## config.mk

```make
export PLATFORM = asap7
export DESIGN_NAME = calendar_counter
export DESIGN_NICKNAME = d
export VERILOG_FILES = /design/src/rtl/calendar_pkg.sv /design/src/rtl/calendar_counter_bcd_digit_pair.sv /design/src/rtl/calendar_counter.sv
export SDC_FILE = /design/constraint.sdc
export NUM_CORES = 1
export LEC_CHECK = 0
export ABC_AREA = 1
export BUFFER_PORTS_ARGS = -buffer_cell BUFx2_ASAP7_75t_R
export CORE_UTILIZATION = 50
export CORNER = TC
export CTS_BUF_LIST = BUFx8_ASAP7_75t_R
export CTS_CLUSTER_DIAMETER = 10
export DETAILED_ROUTE_END_ITERATION = 10
export GPL_TIMING_DRIVEN = 0
export PLACE_DENSITY = 0.77
export RECOVER_POWER = 25
export SLEW_MARGIN = 10
export SYNTH_ARGS = -nofsm -noshare
export SYNTH_HDL_FRONTEND = slang
export SYNTH_SLANG_ARGS = --single-unit
```

## constraint.sdc

```tcl
# times in ps, capacitances in fF
create_clock -name clk -period 780 [get_ports clk]
set_input_delay 78 -clock clk [delete_from_list [all_inputs] [get_ports clk]]
set_output_delay 78 -clock clk [all_outputs]
set_load 0.5 [all_outputs]
```

## src/rtl/calendar_pkg.sv

```systemverilog
// Shared types, month constants and date helpers for calendar_counter.
// CALENDAR_DOY_OUT_EN adds the day-of-year offset table and BCD helpers.
package calendar_pkg;

   typedef struct packed {
      logic [3:0] tens;
      logic [3:0] ones;
   } bcd2_t;

   localparam logic [3:0] JAN = 4'd1;
   localparam logic [3:0] FEB = 4'd2;
   localparam logic [3:0] MAR = 4'd3;
   localparam logic [3:0] APR = 4'd4;
   localparam logic [3:0] MAY = 4'd5;
   localparam logic [3:0] JUN = 4'd6;
   localparam logic [3:0] JUL = 4'd7;
   localparam logic [3:0] AUG = 4'd8;
   localparam logic [3:0] SEP = 4'd9;
   localparam logic [3:0] OCT = 4'd10;
   localparam logic [3:0] NOV = 4'd11;
   localparam logic [3:0] DEC = 4'd12;

   localparam logic [3:0] BLANK = 4'hF;

   function automatic logic [6:0] bcd2_to_bin(input bcd2_t v);
      logic [7:0] b;
      b = 8'(v.tens) * 8'd10 + 8'(v.ones);
      return b[6:0];
   endfunction

   function automatic logic [4:0] days_in_month(input logic [3:0] month,
                                                 input logic leap);
      case (month)
         APR, JUN, SEP, NOV: return 5'd30;
         FEB:                return 5'd28 + {4'd0, leap};
         default:            return 5'd31;
      endcase
   endfunction

   function automatic bcd2_t bin_to_bcd2(input logic [4:0] v);
      bcd2_t r;
      r.tens = 4'(v / 5'd10);
      r.ones = 4'(v % 5'd10);
      return r;
   endfunction

   // Last day of a BCD month, itself as BCD so it compares directly.
   function automatic bcd2_t last_day(input bcd2_t month, input logic leap);
      logic [6:0] m;
      m = bcd2_to_bin(month);
      return bin_to_bcd2(days_in_month(m[3:0], leap));
   endfunction

`ifdef CALENDAR_DOY_OUT_EN
   function automatic logic [8:0] cum_days(input logic [3:0] m);
      case (m)
         JAN:     return 9'd0;
         FEB:     return 9'd31;
         MAR:     return 9'd59;
         APR:     return 9'd90;
         MAY:     return 9'd120;
         JUN:     return 9'd151;
         JUL:     return 9'd181;
         AUG:     return 9'd212;
         SEP:     return 9'd243;
         OCT:     return 9'd273;
         NOV:     return 9'd304;
         DEC:     return 9'd334;
         default: return 9'd0;
      endcase
   endfunction

   function automatic logic [11:0] bin_to_bcd3(input logic [8:0] v);
      return {4'(v / 9'd100), 4'((v / 9'd10) % 9'd10), 4'(v % 9'd10)};
   endfunction

   function automatic logic [11:0] doy_of(input bcd2_t month,
                                          input bcd2_t day,
                                          input logic leap);
      logic [6:0] m;
      logic [6:0] d;
      logic [8:0] n;
      m = bcd2_to_bin(month);
      d = bcd2_to_bin(day);
      n = cum_days(m[3:0]) + {2'b0, d} + {8'b0, leap && (m > 7'd2)};
      return bin_to_bcd3(n);
   endfunction

   function automatic logic [11:0] bcd3_inc(input logic [11:0] v);
      logic [11:0] r;
      r = v;
      if (v[3:0] != 4'd9) begin
         r[3:0] = v[3:0] + 4'd1;
      end else begin
         r[3:0] = 4'd0;
         if (v[7:4] != 4'd9) begin
            r[7:4] = v[7:4] + 4'd1;
         end else begin
            r[7:4]  = 4'd0;
            r[11:8] = v[11:8] + 4'd1;
         end
      end
      return r;
   endfunction
`endif

endpackage

```

## src/rtl/calendar_counter_bcd_digit_pair.sv

```systemverilog
// Two-digit BCD register: load, synchronous set-to-01, or increment,
// with a tens-digit blanked copy registered alongside.
module bcd_digit_pair
   import calendar_pkg::*;
#(
   parameter bcd2_t      RESET_VAL  = 8'h01,
   parameter logic [3:0] BLANK_CODE = BLANK
) (
   input  logic       clk,
   input  logic       rst_n,
   input  logic       inc,
   input  logic       set_one,
   input  logic       load,
   input  bcd2_t      ld_val,
   output bcd2_t      q,
   output logic [3:0] seg_tens
);

   bcd2_t nxt;

   always_comb begin
      nxt = q;
      if (load) begin
         nxt = ld_val;
      end else if (set_one) begin
         nxt = bcd2_t'(8'h01);
      end else if (inc) begin
         if (q.ones == 4'd9) begin
            nxt.ones = 4'd0;
            nxt.tens = q.tens + 4'd1;
         end else begin
            nxt.ones = q.ones + 4'd1;
         end
      end
   end

   // Blanking is derived from the next value so it never lags the digit.
   always_ff @(posedge clk or negedge rst_n) begin
      if (!rst_n) begin
         q        <= RESET_VAL;
         seg_tens <= (RESET_VAL.tens == 4'd0) ? BLANK_CODE : RESET_VAL.tens;
      end else begin
         q        <= nxt;
         seg_tens <= (nxt.tens == 4'd0) ? BLANK_CODE : nxt.tens;
      end
   end

endmodule

```

## src/rtl/calendar_counter.sv

```systemverilog
// BCD month/day calendar advancing one day per tick, with load checking.
// Define CALENDAR_DOY_OUT_EN to add the BCD day-of-year output doy.
module calendar_counter
   import calendar_pkg::*;
#(
   parameter int         RESET_MONTH = 1,
   parameter int         RESET_DAY   = 1,
   parameter logic [3:0] BLANK_CODE  = BLANK
) (
   input  logic        clk,
   input  logic        rst_n,
   input  logic        day_tick,
   input  logic        leap,
   input  logic        load,
   input  logic [7:0]  ld_month,
   input  logic [7:0]  ld_day,
   output logic [3:0]  month10,
   output logic [3:0]  month1,
   output logic [3:0]  day10,
   output logic [3:0]  day1,
   output logic [3:0]  seg_month10,
   output logic [3:0]  seg_day10,
   output logic        year_wrap,
`ifdef CALENDAR_DOY_OUT_EN
   output logic [11:0] doy,
`endif
   output logic        load_err
);

   localparam bcd2_t RST_M = '{tens: 4'(RESET_MONTH / 10),
                               ones: 4'(RESET_MONTH % 10)};
   localparam bcd2_t RST_D = '{tens: 4'(RESET_DAY / 10),
                               ones: 4'(RESET_DAY % 10)};

   bcd2_t month;
   bcd2_t day;
   bcd2_t ldm;
   bcd2_t ldd;
   logic  load_ok;
   logic  tick;
   logic  at_end;
   logic  is_dec;

   assign ldm = bcd2_t'(ld_month);
   assign ldd = bcd2_t'(ld_day);

   assign load_ok = (ldm.tens <= 4'd9) && (ldm.ones <= 4'd9) &&
                    (ldd.tens <= 4'd9) && (ldd.ones <= 4'd9) &&
                    (ld_month >= 8'h01) && (ld_month <= 8'h12) &&
                    (ld_day >= 8'h01) && (ldd <= last_day(ldm, leap));

   // A load in the same cycle always swallows the tick.
   assign tick   = day_tick && !load;
   assign at_end = day >= last_day(month, leap);
   assign is_dec = month == bcd2_t'(8'h12);

   bcd_digit_pair #(.RESET_VAL(RST_D), .BLANK_CODE(BLANK_CODE)) u_day (
      .clk      (clk),
      .rst_n    (rst_n),
      .inc      (tick && !at_end),
      .set_one  (tick && at_end),
      .load     (load && load_ok),
      .ld_val   (ldd),
      .q        (day),
      .seg_tens (seg_day10)
   );

   bcd_digit_pair #(.RESET_VAL(RST_M), .BLANK_CODE(BLANK_CODE)) u_month (
      .clk      (clk),
      .rst_n    (rst_n),
      .inc      (tick && at_end && !is_dec),
      .set_one  (tick && at_end && is_dec),
      .load     (load && load_ok),
      .ld_val   (ldm),
      .q        (month),
      .seg_tens (seg_month10)
   );

   assign month10 = month.tens;
   assign month1  = month.ones;
   assign day10   = day.tens;
   assign day1    = day.ones;

   always_ff @(posedge clk or negedge rst_n) begin
      if (!rst_n) begin
         year_wrap <= 1'b0;
         load_err  <= 1'b0;
      end else begin
         year_wrap <= tick && at_end && is_dec;
         load_err  <= load && !load_ok;
      end
   end

`ifdef CALENDAR_DOY_OUT_EN
   localparam logic [11:0] RST_DOY = doy_of(RST_M, RST_D, 1'b0);

   always_ff @(posedge clk or negedge rst_n) begin
      if (!rst_n) begin
         doy <= RST_DOY;
      end else if (load && load_ok) begin
         doy <= doy_of(ldm, ldd, leap);
      end else if (tick && at_end && is_dec) begin
         doy <= 12'h001;
      end else if (tick) begin
         doy <= bcd3_inc(doy);
      end
   end
`endif

endmodule

```

-- Yosys cells after proc, flatten, opt, wreduce, memory -nomap -nowiden
Index checks and enable logic that the tools add are counted.
- output and inout port bits: 26
- register bits: 26
- logic and storage cells: 81
- muxes and demuxes: 14
- $mul: 2
- equality and inequality tests: 13
- reductions and logical operators: 24
- magnitude comparators: 9
- divide/modulo/power cells: 4
- add/subtract/negate cells: 7
- operators with widths (cell ; count):
    two-way mux 8 bit ; 6
    == test 4 bit, second input constant ; 6
    two-way mux 4 bit ; 6
    case mux 5 bit (2 select lines) ; 2
    adder 4 x 1 -> 4 bit, second input constant ; 4
    == test 4 x 3 -> 1 bit, second input constant ; 4
    greater-or-equal comparator 8 x 1 -> 1 bit, second input constant ; 2
    <= comparator 4 bit, second input constant ; 4
    logical AND 1 bit ; 14
    divider 5 x 4 -> 5 bit, second input constant ; 2
    remainder unit 5 x 4 -> 5 bit, second input constant ; 2
    adder 4 bit ; 2
    == test 4 x 2 -> 1 bit, second input constant ; 2
    == test 8 x 5 -> 1 bit, second input constant ; 1
    greater-or-equal comparator 8 bit ; 1
    <= comparator 8 x 5 -> 1 bit, second input constant ; 1
    <= comparator 8 bit ; 1
    zero test 4 bit ; 2
    multiplier 4 x 3 -> 3 bit, second input constant ; 2
    OR reduction 4 bit ; 2
    nonzero test 3 bit ; 2
    adder 3 x 2 -> 4 bit, first input constant ; 1
    zero test 1 bit ; 4

-- Logic depth before layout (Yosys ltp)
Gate-level depths: netlist (run 1).
- depth after elaboration: 14
- mapped depth: 15

-- Hierarchy
Synthesis (run 1) repeated with hierarchy kept, for this count alone.
- cells, all modules: 265
- area, all modules: 32.543 um^2
- by module, submodules not included (module ; seq. area each (um^2) ; area an instance (um^2) ; cells an instance ; times used):
    bcd_digit_pair at u_month ; 4.549 ; 11.839 ; 85 ; 1
    bcd_digit_pair at u_day ; 4.549 ; 11.504 ; 87 ; 1
    calendar_counter ; 0.758 ; 9.200 ; 93 ; 1

-- Least setup slack after synthesis (run 1)
No wires, ideal clock.
- path kind: reg-to-reg
- start: reg u_month.q[4] in the netlist's numbering
- end: reg u_month.seg_tens[1]
- cell stages (with the launch flop): 15
- slack: 345.6 ps
- required time: 755.1 ps
- arrival: 409.4 ps
- cells stage by stage: DFFASRHQNx1 -> BUFx6f -> NOR2x1 -> FAx1 -> INVx1 -> NAND2x1 -> OAI21x1 -> OAI21x1 -> AOI21x1 -> OAI21x1 -> NAND3x1 -> AND2x2 -> OAI21x1 -> NAND2x1 -> OAI21x1
- cells in the longest elaborated chain, start to end: 14
- ends and longest elaborated chain (element ; line ; source):
    start: declaration ; calendar_counter_bcd_digit_pair.sv:15 ; output bcd2_t q,
    start signal: assignment ; calendar_counter_bcd_digit_pair.sv:43 ; q <= nxt;
    multiplier 4 x 3 -> 3 bit ; calendar_pkg.sv:27 ; b = 8'(v.tens) * 8'd10 + 8'(v.ones);
    adder 4 bit ; calendar_pkg.sv:27 ;
    == test 4 x 3 -> 1 bit / == test 4 bit (equally long branches) ; calendar_pkg.sv:33 ; case (month)
    OR reduction 4 bit ; calendar_pkg.sv:33 ;
    case mux 5 bit (2 select lines) ; calendar_pkg.sv:33 ;
    remainder unit 5 x 4 -> 5 bit / divider 5 x 4 -> 5 bit (equally long branches) ; calendar_pkg.sv:43, calendar_pkg.sv:42 ;
    greater-or-equal comparator 8 bit ; calendar_counter.sv:54 ; assign at_end = day >= last_day(month, leap);
    logical AND 1 bit ; calendar_counter.sv:71, calendar_counter.sv:72 ;
    logical AND 1 bit ; calendar_counter.sv:71 ; .inc (tick && at_end && !is_dec),
    two-way mux 8 bit ; calendar_counter_bcd_digit_pair.sv:27 ; end else if (inc) begin
    two-way mux 8 bit * ; calendar_counter_bcd_digit_pair.sv:25 ; end else if (set_one) begin
    two-way mux 8 bit * ; calendar_counter_bcd_digit_pair.sv:23 ; if (load) begin
    zero test 4 bit ; calendar_counter_bcd_digit_pair.sv:44 ; seg_tens <= (nxt.tens == 4'd0) ? BLANK_CODE : nxt.tens;
    two-way mux 4 bit * ; calendar_counter_bcd_digit_pair.sv:44 ;
    end signal: assignment ; calendar_counter_bcd_digit_pair.sv:41 ; seg_tens <= (RESET_VAL.tens == 4'd0) ? BLANK_CODE : RESET_VAL.tens;
    end signal: assignment ; calendar_counter_bcd_digit_pair.sv:44 ;
    end: declaration ; calendar_counter_bcd_digit_pair.sv:16 ; output logic [3:0] seg_tens
Every way passes the cells marked *; elsewhere a longest branch is shown, timed or not. The select of a mux whose other input is x is not followed.
A chain may end at the register's enable or synchronous reset.

==> results of run 1 <==
## worst max-delay path by stage
stage | to | cells past startpoint | slack [ps]
after global routing | u_day.seg_tens[0] | 13 | 280
after global placement | u_month.seg_tens[0] | 14 | 303
after floorplan | u_month.seg_tens[1] | 14 | 346
after CTS | u_day.seg_tens[0] | 13 | 300
final | u_day.seg_tens[0] | 12 | 296
after detailed placement | u_month.seg_tens[0] | 14 | 300
## synth_stat cells (3+ instances only)
| library cell | count | share of area [%] |
|---|---|---|
| INVx1 | 50 | 7.4 |
| AND2x2 | 16 | 4.7 |
| XOR2x2 | 12 | 6.5 |
| AO21x2 | 3 | 1.0 |
| AO21x1 | 9 | 2.7 |
| NAND2x1 | 15 | 4.4 |
| OR3x1 | 9 | 2.7 |
| AND3x1 | 8 | 2.4 |
| NOR2x1 | 23 | 6.8 |
| INVx2 | 3 | 0.59 |
| DFFASRHQNx1 | 26 | 33 |
| OA21x2 | 5 | 1.7 |
| OR4x1 | 3 | 1.0 |
| AOI21x1 | 8 | 3.2 |
| AO221x1 | 5 | 2.5 |
| OAI21x1 | 19 | 7.5 |
## stage by stage
step,std cells,hold slack [ps],cell area [um2],util [%]
detailed placement,366,76.4,35.6,61.9
floorplan,264,51.3,30.6,-
global route,370,52.0,36.2,62.9
global placement,366,76.1,35.6,61.9
finish,370,49.1,36.2,62.9
CTS,370,51.1,36.2,62.9
## flip-flops by register name, summed over array words and instances, names as in the netlist
signal and cells:
u_month.q 8, u_day.q 8, load_err 1, u_day.seg_tens 4, year_wrap 1, u_month.seg_tens 4
## critical path, delay by kind of cell, from the launching register on
kind	cells	cell delay (ps)
AND/OR/NAND/NOR	6	172
adder cells (fa/ha/maj)	1	107
flip-flops	1	80
AO/OA/AOI/OAI	4	91
buffers and inverters	1	15
## area by class of cell
class | count | share of cell area [%]
multi-input cells | 153 | 46.2
tie cells | 26 | 3.14
inverters | 55 | 7.00
clock buffers | 3 | 1.45
well taps | 56 | 4.51
flip-flops and latches | 26 | 27.2
plain buffers | 4 | 1.09
repair buffers | 46 | 9.26
clock inverters | 1 | 0.201
## routing by layer
layer  routed length (um)  up-vias  global-route usage (%)  part of all wire [%]
M1                      -      871                       -                     -
M2                    197     1183                    15.9                    36
M3                    278      106                    16.2                    51
M4                     42       35                    1.85                   7.7
M5                     25        0                    2.02                   4.6
M6                      0        0                       0                     0
M7                      0        -                       0                     0
## cells by family after synthesis
logic type	count (synthesis)	share of synthesized area, %
XOR/XNOR	16	8.83
buffers and inverters	59	9.92
other	1	0.148
adder cells (fa/ha/maj)	2	1.38
AND/OR/NAND/NOR	81	25.3
flip-flops	26	33.3
AO/OA/AOI/OAI	54	21.1
## power breakdown
| part | switching, uW | internal [uW] | total, uW |
|---|---|---|---|
| Sequential | 9.13 | 50.0 | 59.1 |
| Combinational | 62.0 | 55.5 | 118 |
| Clock | 12.7 | 13.7 | 26.4 |
| Total | 83.8 | 119 | 203 |
==> flow_metrics.py, run 1 <==
metrics = {
    "global_routing": {
        "first_global_vias": 2147,
        "grt_pass1_wl_um": 884,
        "grt_max_degree": 27,
        "grt_use_total_pct": 7.46,
        "overflow": 0,
    },
    "setup_path": {
        "r2r_start": "u_month.q[1]",
        "reg2reg_slack_ps": 296,
        "worstSetupPathType": "reg2reg",
        "worstSetupStartpoint": "u_month.q[1]",
        "cp_cell_sequence": "NOR2x1 > FAx1 > NAND2x2 > NAND2x1 > AOI21x1 > OAI21x1 > AOI21x1 > NOR2x2 > NAND2x1 > INVx2 > NOR2x1 > AO21x2",
        "crit_path_end_kind": "register",
        "cpPeakStageDelay_ps": 107,
        "crit_slowest_cell": "FAx1",
        "r2r_end": "u_day.seg_tens[0]",
        "crit_required_ps": 810,
        "worst-path-max-fanout": 7,
        "critPathLaunchType": "register",
        "arrival_ps": 514,
        "rr_worst_depth": 12,
    },
    "clocking": {
        "insertion_delay_ps": 47,
        "cts.sinks": 26,
        "clkTransAtPathRegs_ps": 19,
        "hold_buffers": 0,
        "cts_inserted_buffers": 3,
        "clockBufferDepth": 2,
        "cts-resized-gates": 0,
        "cts_root_buf": "BUFx8",
        "cts_max_level": 1,
        "cts_setup_buffers": 0,
        "cts_tree": "built",
    },
    "sta": {
        "tightest_slew_ps": 136,
        "finalCritPeriodShare_pct": 62.0,
        "setup_slack_ps": 296,
        "slew_headroom_pct": 57.5,
        "min_period_ps": 484,
        "finalHoldViolCount": 0,
        "final_max_slew_viol_count": 0,
        "fmax_mhz": 2070,
        "tns_ps": 0,
        "rsz0062_at_grt": "no",
        "finalSetupViolCount": 0,
        "fin_skew_ps": 2.32,
    },
    "placement": {
        "hpwl_um": 452,
        "pre_cts_slack_ps": 300,
        "io_buffers": 46,
        "place.gp.congestion": 0.561,
    },
    "synth": {
        "ys.flop_type": "DFFASRHQNx1",
        "ys_warn_count": 1,
        "synth-seq-area-share_pct": 33.3,
        "synthCells": 239,
        "ys_types": 34,
        "async_reset_ff_share_pct": 100,
        "avgSynthCellArea_um2": 0.124,
        "synth.cell_area_um2": 29.6,
        "ys_ff_latch": 26,
    },
    "finish": {
        "final_layout_size_suffix_gt1_share_pct": 32.2,
        "layout_common_cells": "50 x INVx1, 47 x BUFx2, 26 x DFFASRHQNx1, 26 x TIEHIx1, 23 x NOR2x1",
        "multiInputGateArea_um2": 16.7,
        "fillCellCount": 332,
        "final_common_cell": "INVx1",
        "antennaDiodeCount": 0,
        "area_delta_synth_final_pct": 22.6,
        "seq_area_um2": 9.86,
        "fin_nets": 338,
    },
    "die": {
        "core-area_um2": 57.6,
        "dieArea_um2": 93.9,
        "die_y_um": 9.69,
        "pin_count": 47,
        "initial_core_util_pct": 51.3,
        "die_w_um": 9.69,
        "placementRows": 28,
    },
    "pwr": {
        "worst_ir_drop_vdd_mv": 1.53,
        "power.density_mw_per_mm2": 5600,
        "power_uw": 203,
        "power_leakage_uw": 0.0274,
    },
    "routing": {
        "wl_per_cell_um": 1.47,
        "route.detailed.drc": 0,
        "drt_wl_total_um": 544,
        "vias": 2195,
        "antenna_left": 0,
        "firstDrtPassIters": 2,
        "vias_per_cell": 5.93,
        "first_iter_violations": 35,
    },
    "min_path": {
        "min_path_type": "in2async",
    },
    "outcome": {
        "outcome": "finished, final reports clean",
    },
    "flow_run": {
        "cap_violations": 0,
    },
}
No activity file was read; power rests on OpenSTA's default activity.
==> run 2: changes to the inputs <==
==> constraint.sdc (replaced) <==
# times in ps, capacitances in fF
create_clock -name clk -period 450 [get_ports clk]
set_input_delay 45 -clock clk [delete_from_list [all_inputs] [get_ports clk]]
set_output_delay 45 -clock clk [all_outputs]
set_load 0.5 [all_outputs]
==> flow_metrics.py, run 2 (same netlist as run 1, synthesis figures left out) <==
metrics = {
    "outcome": {
        "outcome": "finished, final reports clean",
    },
    "pwr": {
        "worst_ir_drop_vdd_mv": 2.88,
        "power.density_mw_per_mm2": 9730,
        "power_leakage_uw": 0.0281,
    },
    "die": {
        "pin_count": 47,
        "die_y_um": 9.69,
        "dieArea_um2": 93.9,
        "initial_core_util_pct": 51.3,
        "core-area_um2": 57.6,
        "placementRows": 28,
        "die_w_um": 9.69,
    },
    "setup_path": {
        "arrival_ps": 453,
        "crit_required_ps": 479,
        "critPathLaunchType": "register",
        "crit_path_end_kind": "register",
        "worstSetupPathType": "reg2reg",
        "reg2reg_slack_ps": 26,
        "worst-path-max-fanout": 6,
    },
    "routing": {
        "wl_per_cell_um": 1.47,
        "vias_per_cell": 5.83,
        "antenna_left": 0,
        "route.detailed.drc": 0,
        "drt_wl_total_um": 548,
        "wl_m3_um": 280,
        "wl_m4_um": 42,
        "vias": 2180,
        "firstDrtPassIters": 3,
        "wl_m2_um": 198,
        "first_iter_violations": 26,
    },
    "sta": {
        "min_period_ps": 424,
        "fmax_mhz": 2360,
        "finalHoldViolCount": 0,
        "fin_skew_ps": 2.30,
        "rsz0062_at_grt": "no",
        "final_max_slew_viol_count": 0,
        "setup_slack_ps": 25.6,
        "tightest_slew_ps": 136,
        "finalSetupViolCount": 0,
        "holdWs_ps": 16.0,
        "finalCritPeriodShare_pct": 94.3,
        "slew_headroom_pct": 57.6,
    },
    "finish": {
        "largestRegisters": "u_day.q (8), u_month.q (8)",
        "fin_util_pct": 63.6,
        "area_delta_synth_final_pct": 23.8,
        "fin_cells": 374,
        "final_layout_size_suffix_gt1_share_pct": 33.0,
        "fillCellCount": 331,
        "final_common_cell": "INVx1",
        "layout_common_cells": "50 x INVx1, 47 x BUFx2, 26 x DFFASRHQNx1, 26 x TIEHIx1, 23 x NOR2x1",
        "antennaDiodeCount": 0,
        "fin_nets": 342,
    },
    "placement": {
        "hpwl_um": 452,
        "placed_cells": 366,
        "pre_cts_slack_ps": -28.0,
        "io_buffers": 46,
        "place.gp.congestion": 0.561,
    },
    "global_routing": {
        "grt_use_total_pct": 7.47,
        "overflow": 0,
        "grt_max_degree": 27,
        "grt_pass1_wl_um": 885,
        "first_global_vias": 2152,
    },
    "clocking": {
        "insertion_delay_ps": 47,
        "cts_tree": "built",
        "cts.sinks": 26,
        "cts-resized-gates": 0,
        "clockBufferDepth": 2,
        "cts_max_level": 1,
        "cts_root_buf": "BUFx8",
        "cts_inserted_buffers": 3,
        "clkTransAtPathRegs_ps": 19,
    },
    "flow_run": {
        "cap_violations": 0,
    },
    "min_path": {
        "min_path_type": "in2async",
    },
}
[run 2: final timing paths]
check                        startpoint                  end  cells after the start
setup reg to reg           u_month.q[1]  u_month.seg_tens[0]                     15
min in group clk                   load             load_err                      2
hold / removal                    rst_n           u_day.q[6]                      1
hold reg to reg            u_month.q[0]         u_month.q[0]                      1
setup / recovery           u_month.q[1]  u_month.seg_tens[0]                     15
max in group asynchronous         rst_n  u_month.seg_tens[2]                      1
[run 2: worst max-delay path, cell delays in order, from the launching register on]
cell	delay (ps)
DFFASRHQNx1	81
NOR2x1	31
FAx1	31
XOR2x2	37
XOR2x2	39
OAI21x1	11
NAND2x1	15
AOI21x1	12
OAI21x1	15
AOI21x1	22
BUFx3	26
AOI21x1	17
OAI21x1	21
NAND2x1	22
INVx1	15
OAI21x1	9
[run 2: per-layer routing]
metal | vias to the layer above | global-route usage (%) | share of wire [%]
M1 | 878 | - | -
M2 | 1167 | 15.8 | 36
M3 | 100 | 16.3 | 51
M4 | 35 | 1.85 | 7.7
M5 | 0 | 2.02 | 4.6
M6 | 0 | 0 | 0
M7 | - | 0 | 0
[run 2: final cells by class]
class | instances | area (um2) | area share [%]
Multi-Input combinational cell | 153 | 16.7 | 45.7
Sequential cell | 26 | 9.86 | 26.9
Timing Repair Buffer | 50 | 3.70 | 10.1
Inverter | 55 | 2.54 | 6.94
Tap cell | 56 | 1.63 | 4.46
Tie cell | 26 | 1.14 | 3.11
Clock buffer | 3 | 0.525 | 1.43
Buffer | 4 | 0.394 | 1.08
Clock inverter | 1 | 0.0729 | 0.199
[run 2: stage by stage]
step / instance area (um2) / TNS [ps] / power [uW]
6_report: 36.6 / 0 / 356
5_1_grt: 36.6 / 0 / 371
4_1_cts: 36.3 / 0 / 358
3_5_place_dp: 35.6 / -232 / 309
3_3_place_gp: 35.6 / -160 / 306
2_1_floorplan: 30.6 / 0 / 265
[run 2: where the power goes]
| part | internal [uW] | total (uW) | switching (uW) |
|---|---|---|---|
| logic | 99.4 | 208 | 108 |
| clock network | 23.8 | 45.9 | 22.1 |
| registers | 86.6 | 102 | 15.8 |
[run 2: timing repair]
| action | in CTS | in global routing |
|---|---|---|
| gates cloned | 0 | 0 |
| pin swaps | 2 | 2 |
| endpoints found under the setup margin | 12 | 4 |
| setup buffers | 1 | 3 |
| hold buffers | 0 | 0 |
==> run 3: changes to the inputs <==
--- a/config.mk
+++ b/config.mk
@@ -12,9 +12,9 @@
 export CTS_BUF_LIST = BUFx8_ASAP7_75t_R
 export CTS_CLUSTER_DIAMETER = 10
 export DETAILED_ROUTE_END_ITERATION = 10
-export GPL_TIMING_DRIVEN = 0
 export PLACE_DENSITY = 0.77
 export RECOVER_POWER = 25
+export SETUP_SLACK_MARGIN = 20.0
 export SLEW_MARGIN = 10
 export SYNTH_ARGS = -nofsm -noshare
 export SYNTH_HDL_FRONTEND = slang
==> flow_metrics.py, run 3 (same netlist as run 1, synthesis figures left out) <==
metrics = {
    "sta": {
        "final_max_slew_viol_count": 0,
        "finalCritPeriodShare_pct": 88.9,
        "finalHoldViolCount": 0,
        "tns_ps": 0,
        "slew_headroom_pct": 59.4,
        "min_period_ps": 400,
        "tightest_slew_ps": 130,
        "fmax_mhz": 2500,
        "finalSetupViolCount": 0,
        "rsz0062_at_grt": "no",
        "fin_skew_ps": 2.88,
        "setup_slack_ps": 49.9,
    },
    "routing": {
        "first_iter_violations": 56,
        "wl_per_cell_um": 1.49,
        "firstDrtPassIters": 3,
        "drt_wl_total_um": 559,
        "vias_per_cell": 5.97,
        "antenna_left": 0,
        "vias": 2231,
        "route.detailed.drc": 0,
    },
    "die": {
        "die_w_um": 9.69,
        "initial_core_util_pct": 51.3,
        "die_y_um": 9.69,
        "placementRows": 28,
        "pin_count": 47,
        "core-area_um2": 57.6,
        "dieArea_um2": 93.9,
    },
    "pwr": {
        "power.switching_uw": 148,
        "intPower_uw": 210,
        "worst_ir_drop_vdd_mv": 2.90,
        "power_leakage_uw": 0.0280,
        "sequentialPowerShare_pct": 28.9,
        "comb_power_share_pct": 58.4,
        "power.density_mw_per_mm2": 9790,
        "clkPwrFrac_pct": 12.7,
        "switching_share_pct": 41.2,
    },
    "clocking": {
        "cts_root_buf": "BUFx8",
        "cts_tree": "built",
        "cts_inserted_buffers": 3,
        "cts_setup_buffers": 0,
        "cts.sinks": 26,
        "hold_buffers": 0,
        "clockBufferDepth": 2,
        "cts_max_level": 1,
        "insertion_delay_ps": 47,
        "clkTransAtPathRegs_ps": 20,
        "cts-resized-gates": 0,
    },
    "setup_path": {
        "reg2reg_slack_ps": 50,
        "arrival_ps": 429,
        "critPathLaunchType": "register",
        "crit_required_ps": 479,
        "worst-path-max-fanout": 6,
        "worstSetupPathType": "reg2reg",
        "crit_path_end_kind": "register",
    },
    "outcome": {
        "outcome": "finished, final reports clean",
    },
    "global_routing": {
        "grt_max_degree": 27,
        "grt_pass1_wl_um": 908,
        "grt_use_total_pct": 7.60,
        "first_global_vias": 2116,
        "overflow": 0,
    },
    "finish": {
        "layout_common_cells": "50 x INVx1, 46 x BUFx2, 26 x DFFASRHQNx1, 26 x TIEHIx1, 22 x NOR2x1",
        "area_delta_synth_final_pct": 23.8,
        "final_layout_size_suffix_gt1_share_pct": 33.3,
        "antennaDiodeCount": 0,
        "largestRegisters": "u_day.q (8), u_month.q (8)",
        "fin_nets": 342,
        "design_area_um2": 36.6,
        "final_common_cell": "INVx1",
    },
    "flow_run": {
        "cap_violations": 0,
    },
    "placement": {
        "io_buffers": 46,
        "hpwl_um": 473,
        "placed_area_um2": 36.0,
        "pre_cts_slack_ps": 22.8,
        "place.gp.congestion": 0.548,
    },
    "min_path": {
        "min_path_type": "in2async",
    },
}
## run 3: critical path: stages, from the launching register on
cell	delay (ps)
DFFASRHQNx1	63
INVx1	24
FAx1	26
XOR2x2	44
XNOR2x1	29
NAND2x2	15
NAND2x1	17
AOI21x1	12
OAI21x1	15
AOI21x1	17
BUFx3	30
AOI21x1	20
OAI21x1	22
NAND2x1	24
INVx1	15
OAI21x1	9
## run 3: area by class of cell
| cell class | instances | area [um2] |
|---|---|---|
| multi-input combinational | 153 | 16.8 |
| inverter | 55 | 2.54 |
| tap | 56 | 1.63 |
| timing repair buffer | 54 | 4.05 |
| clock buffer | 3 | 0.525 |
| fill | 345 | 21.0 |
| tie | 26 | 1.14 |
| sequential | 26 | 9.86 |
| clock inverter | 1 | 0.0729 |
## run 3: metal layers
layer	track usage, %	wire length, um	vias to the layer above
M1	-	-	878
M6	0	0	0
M7	0	0	-
M2	16.7	205	1206
M3	16.3	282	113
M5	1.74	24	0
M4	2.03	47	34
## run 3: final timing paths
check,start,end,cells after the start
max,u_month.q[2],u_month.seg_tens[0],15
min,rst_n,u_day.q[7],1
max reg2reg,u_month.q[2],u_month.seg_tens[0],15
min reg2reg,u_month.q[0],u_month.q[0],1
max in group asynchronous,rst_n,u_month.q[0],1
min in group clk,load,load_err,2
## run 3: power by group through the flow
stage / logic (uW) / registers (uW) / clock network (uW)
3_5_place_dp: 209 / 105 / 0
2_1_floorplan: 163 / 103 / 0
4_1_cts: 210 / 104 / 46.8
3_3_place_gp: 207 / 105 / 0
5_1_grt: 219 / 105 / 48.1
6_report: 209 / 104 / 45.7
## run 3: per-stage QoR
stage / hold WS [ps] / cells / power (uW) / utilization (%)
floorplan: 18.3 / 264 / 266 / -
global placement: 70.1 / 370 / 313 / 62.5
detailed placement: 70.8 / 370 / 314 / 62.5
CTS: 18.2 / 374 / 361 / 63.6
global route: 17.7 / 374 / 372 / 63.6
finish: 14.7 / 374 / 358 / 63.6
